**config.mk**
```make
export PLATFORM = ihp-sg13g2
export DESIGN_NAME = clb_config_loader
export DESIGN_NICKNAME = d
export VERILOG_FILES = /design/src/rtl/clb_config_loader.sv
export SDC_FILE = /design/constraint.sdc
export NUM_CORES = 1
export LEC_CHECK = 0
export ABC_AREA = 1
export BUFFER_PORTS_ARGS = -buffer_cell sg13g2_buf_4
export CAP_MARGIN = 15
export CORE_UTILIZATION = 36
export CTS_BUF_LIST = sg13g2_buf_16
export DETAILED_ROUTE_END_ITERATION = 8
export PLACE_DENSITY = 0.65
export SYNTH_ARGS = -nofsm -noshare
export SYNTH_HDL_FRONTEND = slang
export SYNTH_SLANG_ARGS = --single-unit
export TNS_END_PERCENT = 50
```
**constraint.sdc**
```tcl
create_clock -name clb_clk -period 2.2 [get_ports clb_clk]
set_input_delay 0.44 -clock clb_clk [delete_from_list [all_inputs] [get_ports clb_clk]]
set_output_delay 0.44 -clock clb_clk [all_outputs]
set_load 0.02 [all_outputs]
```
**src/rtl/clb_config_loader.sv**
```systemverilog
// Serial configuration loader: shifts a bitstream into a shadow register and commits it
// to all CLB prog words at once. Define CFG_PARITY_EN to append a checked even-parity bit.
module clb_config_loader #(
    parameter int NUM_CLB = 4,
    parameter int CFG_W   = 17
) (
    input  logic                     clb_clk,
    input  logic                     rst,
    input  logic                     cfg_start,
    input  logic                     cfg_valid,
    input  logic                     cfg_bit,
    output logic                     cfg_ready,
    output logic [NUM_CLB*CFG_W-1:0] prog_bus,
    output logic                     cfg_busy,
    output logic                     cfg_done,
    output logic                     cfg_error
);

    localparam int TOTAL = NUM_CLB * CFG_W;
    localparam int CNT_W = $clog2(TOTAL + 1);
    localparam logic [CNT_W-1:0] LAST_IDX = CNT_W'(TOTAL - 1);

`ifdef CFG_PARITY_EN
    typedef enum logic [1:0] {IDLE, SHIFT, PARITY, APPLY} state_t;
`else
    typedef enum logic [1:0] {IDLE, SHIFT, APPLY} state_t;
`endif

    state_t           state;
    state_t           state_next;
    logic [TOTAL-1:0] shadow;
    logic [TOTAL-1:0] shadow_next;
    logic [TOTAL-1:0] prog_next;
    logic [CNT_W-1:0] bit_cnt;
    logic [CNT_W-1:0] bit_cnt_next;
    logic             ready_next;
    logic             busy_next;
    logic             done_next;
    logic             accept;
    logic             last_bit;

    assign accept   = cfg_valid && cfg_ready;
    assign last_bit = (bit_cnt == LAST_IDX);

`ifdef CFG_PARITY_EN
    logic parity_ok;
    logic error_next;

    // Shadow already holds every data bit when the parity bit arrives.
    assign parity_ok = ~(^shadow ^ cfg_bit);
`else
    assign cfg_error = 1'b0;
`endif

    always_ff @(posedge clb_clk) begin
        if (rst) begin
            state     <= IDLE;
            shadow    <= '0;
            bit_cnt   <= '0;
            prog_bus  <= '0;
            cfg_ready <= 1'b0;
            cfg_busy  <= 1'b0;
            cfg_done  <= 1'b0;
`ifdef CFG_PARITY_EN
            cfg_error <= 1'b0;
`endif
        end else begin
            state     <= state_next;
            shadow    <= shadow_next;
            bit_cnt   <= bit_cnt_next;
            prog_bus  <= prog_next;
            cfg_ready <= ready_next;
            cfg_busy  <= busy_next;
            cfg_done  <= done_next;
`ifdef CFG_PARITY_EN
            cfg_error <= error_next;
`endif
        end
    end

    always_comb begin
        state_next = state;
        case (state)
            IDLE: begin
                if (cfg_start)
                    state_next = SHIFT;
            end
            SHIFT: begin
                if (cfg_start)
                    state_next = SHIFT;
                else if (accept && last_bit)
`ifdef CFG_PARITY_EN
                    state_next = PARITY;
`else
                    state_next = APPLY;
`endif
            end
`ifdef CFG_PARITY_EN
            PARITY: begin
                if (cfg_start)
                    state_next = SHIFT;
                else if (accept)
                    state_next = parity_ok ? APPLY : IDLE;
            end
`endif
            APPLY:   state_next = IDLE;
            default: state_next = IDLE;
        endcase
    end

    // Outputs are computed from the next state so every output leaves a flop.
    always_comb begin
        shadow_next  = shadow;
        bit_cnt_next = bit_cnt;
        prog_next    = prog_bus;
        done_next    = 1'b0;
`ifdef CFG_PARITY_EN
        error_next   = cfg_error;
`endif
        case (state)
            IDLE: begin
                if (cfg_start) begin
                    bit_cnt_next = '0;
`ifdef CFG_PARITY_EN
                    error_next   = 1'b0;
`endif
                end
            end
            SHIFT: begin
                if (cfg_start) begin
                    bit_cnt_next = '0;
                end else if (accept) begin
                    shadow_next  = {shadow[TOTAL-2:0], cfg_bit};
                    bit_cnt_next = bit_cnt + CNT_W'(1);
                end
            end
`ifdef CFG_PARITY_EN
            PARITY: begin
                if (cfg_start)
                    bit_cnt_next = '0;
                else if (accept && !parity_ok)
                    error_next = 1'b1;
            end
`endif
            APPLY: begin
                prog_next = shadow;
                done_next = 1'b1;
            end
            default: begin
                bit_cnt_next = '0;
            end
        endcase

`ifdef CFG_PARITY_EN
        ready_next = (state_next == SHIFT) || (state_next == PARITY);
`else
        ready_next = (state_next == SHIFT);
`endif
        busy_next  = (state_next != IDLE);
    end

endmodule
```
==> metrics.yaml, run 1 <==
drc: 0
fmax_mhz: 742
hold_violations: 0
cp_max_fo: 8
antenna_found_initial: 0
wl_per_cell_um: 20.3
viasPerCell: 5.05
first_pass_iters: 4
gr-total-overflow: 0
cts_tree: "built"
finalSetupViolCount: 0
synth_top_flop_cell: "dfrbpq_1"
cp-end-kind: "flip-flop"
fp.coreArea_mm2: 0.0296
grt_pass1_wl_um: 30100
grtUsageTotal_pct: 5.77
drt-metal2-wl_um: 10100
timing.max_cap.violations: 0
drtAntennaViolNets: 0
die_w_um: 210
cp_data_required_time_ns: 2.35
io_buffer_count: 75
setup_tns_ns: 0
first_global_vias: 4868
syn_area_mm2: 0.0110
clock_path_buffers: 3
fp-row-count: 45
cts_resized: 0
fin_skew_ns: 0.00325
wirelength_um: 18400
postCtsSetupRepairBufs: 0
holdWs_ns: 0.290
fin_crit_sh_pct: 61.2
arrival_ns: 1.50
slew_headroom_pct: 89.4
tightest_slew_ns: 0.266
hold_class: "reg -> reg"
placed_cell_area_mm2: 0.0133
grt_setup_unrepaired: "false"
htreeDepth: 5
postLayoutCellArea_mm2: 0.0155
clock_latency_ns: 0.28
critPathLaunchType: "flip-flop"
clkSlewWorstSetupHoldPaths_ns: 0.02
power.leakage_uw: 0.999
drive_above_1_share_pct: 15.8
initial_core_util_pct: 37.1
antenna_cells: 0
layout.nets: 900
die-area_mm2: 0.0440
violations: "fanout limit"
hold_buffers: 0
clock-sinks: 147
yosysWarningCount: 1
status: "finished with violations"
n_tap_cell: 0
root_buffer: "buf_16"
path_class: "reg -> reg"
n_fill_cell: 1630
drv_fanout: 1
ios: 77
top_layer: "Metal4"
grt_max_degree: 17
powerDensity_mw_per_mm2: 529
fin_crit_ns: 1.35
num_vias: 4574
gp_congestion: 0.493
final_util_pct: 52.5
synth-seq-cells: 147
yosys.cell_types.count: 22
die_h_um: 210
drt_iter0_markers: 185
wl_metal4_um: 55
worst_slack_ns: 0.853
cts_buffers: 49
syn_inst: 596
ir_drop_v: 0.00665
avgSynthCellArea_um2: 18.4
metal3_length_um: 8260
pre_cts_ws_ns: 0.635
dpl.hpwl_um: 13600
ys_seq_area_share_pct: 65.5
slew_viol_final: 0
syn2layout_area_growth_pct: 41.4
-- kinds of logic after synthesis --
group / after synthesis / share of synthesized area (%)
AOI/OAI and AO/OA: 285 / 23.6
buffers and inverters: 129 / 8.17
DFF: 147 / 65.5
other: 2 / 0.132
and+or+nand+nor: 33 / 2.57
-- worst max-delay path: stages (launching register included) --
cell and delay, ns:
dfrbpq_1 0.18, inv_1 0.06, nor2_2 0.23, buf_2 0.18, buf_1 0.18, buf_1 0.22, o21ai_1 0.09, a21oi_1 0.08
-- cell type report --
class | instances | area (um2) | share of cell area (%)
inverter | 82 | 450 | 2.89
multi-input combinational | 318 | 2880 | 18.5
tie | 148 | 1070 | 6.91
clock inverter | 13 | 70.8 | 0.455
timing repair buffer | 149 | 1650 | 10.6
clock buffer | 49 | 2220 | 14.3
sequential | 147 | 7200 | 46.3
-- cells in the mapped netlist (3+ instances only) --
master / instances / share of area [%]
inv_1: 80 / 4.0
nor2_2: 3 / 0.30
buf_1: 8 / 0.53
buf_2: 34 / 2.8
nor2_1: 12 / 0.79
a21oi_1: 142 / 12
dfrbpq_1: 147 / 66
buf_4: 4 / 0.53
nand2_1: 7 / 0.46
a22oi_1: 3 / 0.30
nor2b_1: 4 / 0.33
o21ai_1: 139 / 11
-- path summary, 6_finish.rpt --
kind	from	end	slack, ns	cells after the start
max	state[1]	prog_bus[61]	0.85	7
min	shadow[67]	prog_bus[67]	0.29	2
max reg2reg	state[1]	prog_bus[61]	0.85	7
min reg2reg	shadow[67]	prog_bus[67]	0.29	2
-- cells in the final DEF, fill, tap and decap left out --
master / synthesis / layout
o21ai_1: 139 / 139
nor2_1: 12 / 12
a22oi_1: 3 / 3
buf_1: 8 / 63
inv_1: 80 / 93
nand2_1: 7 / 7
nand2_2: 1 / 1
inv_2: 2 / 2
nor2_2: 3 / 3
buf_2: 34 / 10
buf_4: 4 / 76
tiehi: 1 / 147
nor3_2: 1 / 1
nor3_1: 2 / 2
dfrbpq_1: 147 / 147
nand4_1: 2 / 2
nor2b_1: 4 / 4
buf_16: 0 / 49
tielo: 1 / 1
nand3_1: 1 / 1
a21oi_1: 142 / 142
a21oi_2: 1 / 1
-- metal layers --
layer | global-route usage (%) | vias up
Metal1 | - | 2600
Metal4 | 0 | 0
Metal3 | 9.43 | 16
Metal2 | 14.1 | 1958
Metal5 | 0 | -
-- through the flow --
stage                     std cells  total power (uW)
after global placement          844              3880
after floorplan                 742              3850
after global routing            906              8430
final                           906              8220
after CTS                       906              8260
after detailed placement        844              3890
-- flip-flops by register name (all words and copies together), names as in the netlist --
register	cells
state	2
shadow	68
bit_cnt	7
prog_bus	68
cfg_busy	1
cfg_done	1
-- report_power, final --
group / total [uW] / internal (uW) / switching, uW
combinational: 154 / 41.0 / 113
clock: 4350 / 3240 / 1110
sequential: 3710 / 3690 / 17.8
total: 8220 / 6970 / 1240
(Power assumes the default switching activity.)
==> run 2, diff against run 1 <==
PLACE_DENSITY = 0.67   (was 0.65)
clock period = 1.12 ns   (was 2.2 ns; I/O delays follow)
==> metrics.yaml, run 2 (same netlist as run 1, synthesis figures left out) <==
tightest_slew_ns: 0.163  # was 0.266 ns
slew_headroom_pct: 93.5  # was 89.4%
die_h_um: 210  # unchanged
drt-metal2-wl_um: 9990  # was 10100 um
fin_skew_ns: 0.0184  # was 0.00325 ns
cp_max_fo: 8  # unchanged
drt_iter0_markers: 185  # unchanged
fin_crit_ns: 1.00  # was 1.35 ns
drtAntennaViolNets: 0  # unchanged
fp-row-count: 45  # unchanged
clock-sinks: 147  # unchanged
status: "finished with violations"  # unchanged
grt_setup_unrepaired: "false"  # unchanged
root_buffer: "buf_16"  # unchanged
timing.max_cap.violations: 0  # unchanged
drive_above_1_share_pct: 19.2  # was 15.8%
cp_data_required_time_ns: 1.28  # was 2.35 ns
placed_cell_area_mm2: 0.0139  # was 0.0133 mm2
worstPathCellList: "nand2_2 -> nor2_2 -> buf_8 -> buf_8 -> buf_8 -> o21ai_1 -> a21oi_1"  # was inv_1 -> nor2_2 -> buf_2 -> buf_1 -> buf_1 -> o21ai_1 -> a21oi_1
ir_drop_v: 0.00840  # was 0.00665 V
num_vias: 4746  # was 4574
drc: 0  # unchanged
finalSetupViolCount: 0  # unchanged
critPathMostFrequentCell: "buf_8"  # was buf_1
final_cell_mix: "dfrbpq_1 (147), tiehi (147), a21oi_1 (142), o21ai_1 (139), inv_1 (93)"  # unchanged
max_stage_delay_ns: 0.23  # about the same
io_buffer_count: 75  # unchanged
arrival_ns: 1.16  # was 1.50 ns
initial_core_util_pct: 37.1  # unchanged
slowest_stage: "dfrbpq_1"  # was nor2_2
die-area_mm2: 0.0440  # unchanged
n_tap_cell: 0  # unchanged
clock_latency_ns: 0.29  # was 0.28 ns
critPathLaunchType: "flip-flop"  # unchanged
dpl.hpwl_um: 13700  # was 13600 um
cts_tree: "built"  # unchanged
hold_violations: 0  # unchanged
wl_per_cell_um: 19.9  # was 20.3 um
setup_tns_ns: 0  # unchanged
cp_num_buf_inv: 3  # was 4
first_global_vias: 4980  # was 4868
wirelength_um: 18500  # was 18400 um
crit_family: "buffers and inverters"  # unchanged
final_cell_count_no_fill: 931  # was 906
grtUsageTotal_pct: 5.83  # was 5.77%
violations: "fanout limit"  # unchanged
antenna_found_initial: 0  # unchanged
fp.coreArea_mm2: 0.0296  # unchanged
gp_congestion: 0.494  # was 0.493
fin_crit_sh_pct: 89.7  # was 61.2%
fmax_mhz: 995  # was 742 MHz
cts_buffers: 49  # unchanged
grt_pass1_wl_um: 30300  # was 30100 um
ios: 77  # unchanged
power.leakage_uw: 0.978  # was 0.999 uW
layout.nets: 925  # was 900
wl_metal4_um: 179  # was 55 um
drv_fanout: 1  # unchanged
htreeDepth: 5  # unchanged
syn2layout_area_growth_pct: 47.2  # was 41.4%
metal3_length_um: 8330  # was 8260 um
grt_max_degree: 17  # unchanged
first_pass_iters: 4  # unchanged
postLayoutCellArea_mm2: 0.0162  # was 0.0155 mm2
reg.largest.list: "prog_bus (68), shadow (68), bit_cnt (7)"  # unchanged
gr-total-overflow: 0  # unchanged
antenna_cells: 0  # unchanged
slew_viol_final: 0  # unchanged
hold_class: "in -> reg"  # was reg -> reg
die_w_um: 210  # unchanged
viasPerCell: 5.10  # was 5.05
placedCellCount: 869  # was 844
powerDensity_mw_per_mm2: 1000  # was 529 mW/mm2
cp-end-kind: "flip-flop"  # unchanged
clkSlewWorstSetupHoldPaths_ns: 0.02  # about the same
clock_path_buffers: 3  # unchanged
path_class: "reg -> reg"  # unchanged
run 2: cell type report:
class                           instances  area, um2
Fill cell                            1587      13500
Sequential cell                       147       7200
Multi-Input combinational cell        318       2880
Timing Repair Buffer                  174       2280
Clock buffer                           49       2220
Tie cell                              148       1070
Inverter                               82        450
Clock inverter                         13       70.8
run 2: what timing repair did:
action	CTS	global route
setup buffers	0	0
resized for setup	0	2
hold buffers	0	0
setup endpoints to repair	0	25
run 2: worst paths after layout:
kind	slack [ns]	depth (start not counted)	endpoint	startpoint
min	0.09	2	cfg_done	rst
max	0.12	7	shadow[51]	state[0]
max reg2reg	0.12	7	shadow[51]	state[0]
min reg2reg	0.29	2	bit_cnt[1]	bit_cnt[1]
run 2: layer usage:
layer,track usage [%],part of all wire [%]
Metal2,14.5,54
Metal3,9.40,45
Metal4,0,0.97
Metal5,0,0
run 2: per-stage QoR:
step	hold WS, ns	util, %	setup slack (ns)	total power, uW
2_1_floorplan	0.268	-	0.219	7550
3_5_place_dp	0.286	46.9	0.0217	7700
6_report	0.0897	54.6	0.115	16200
3_3_place_gp	0.289	46.8	0.0564	7690
5_1_grt	0.0502	54.6	0.00409	16600
4_1_cts	0.0695	54.6	0.0393	16300
run 2: power breakdown:
| part | switching (uW) | internal [uW] |
|---|---|---|
| Clock | 2170 | 6360 |
| Sequential | 36.5 | 7260 |
| Combinational | 233 | 133 |
| Total | 2440 | 13700 |
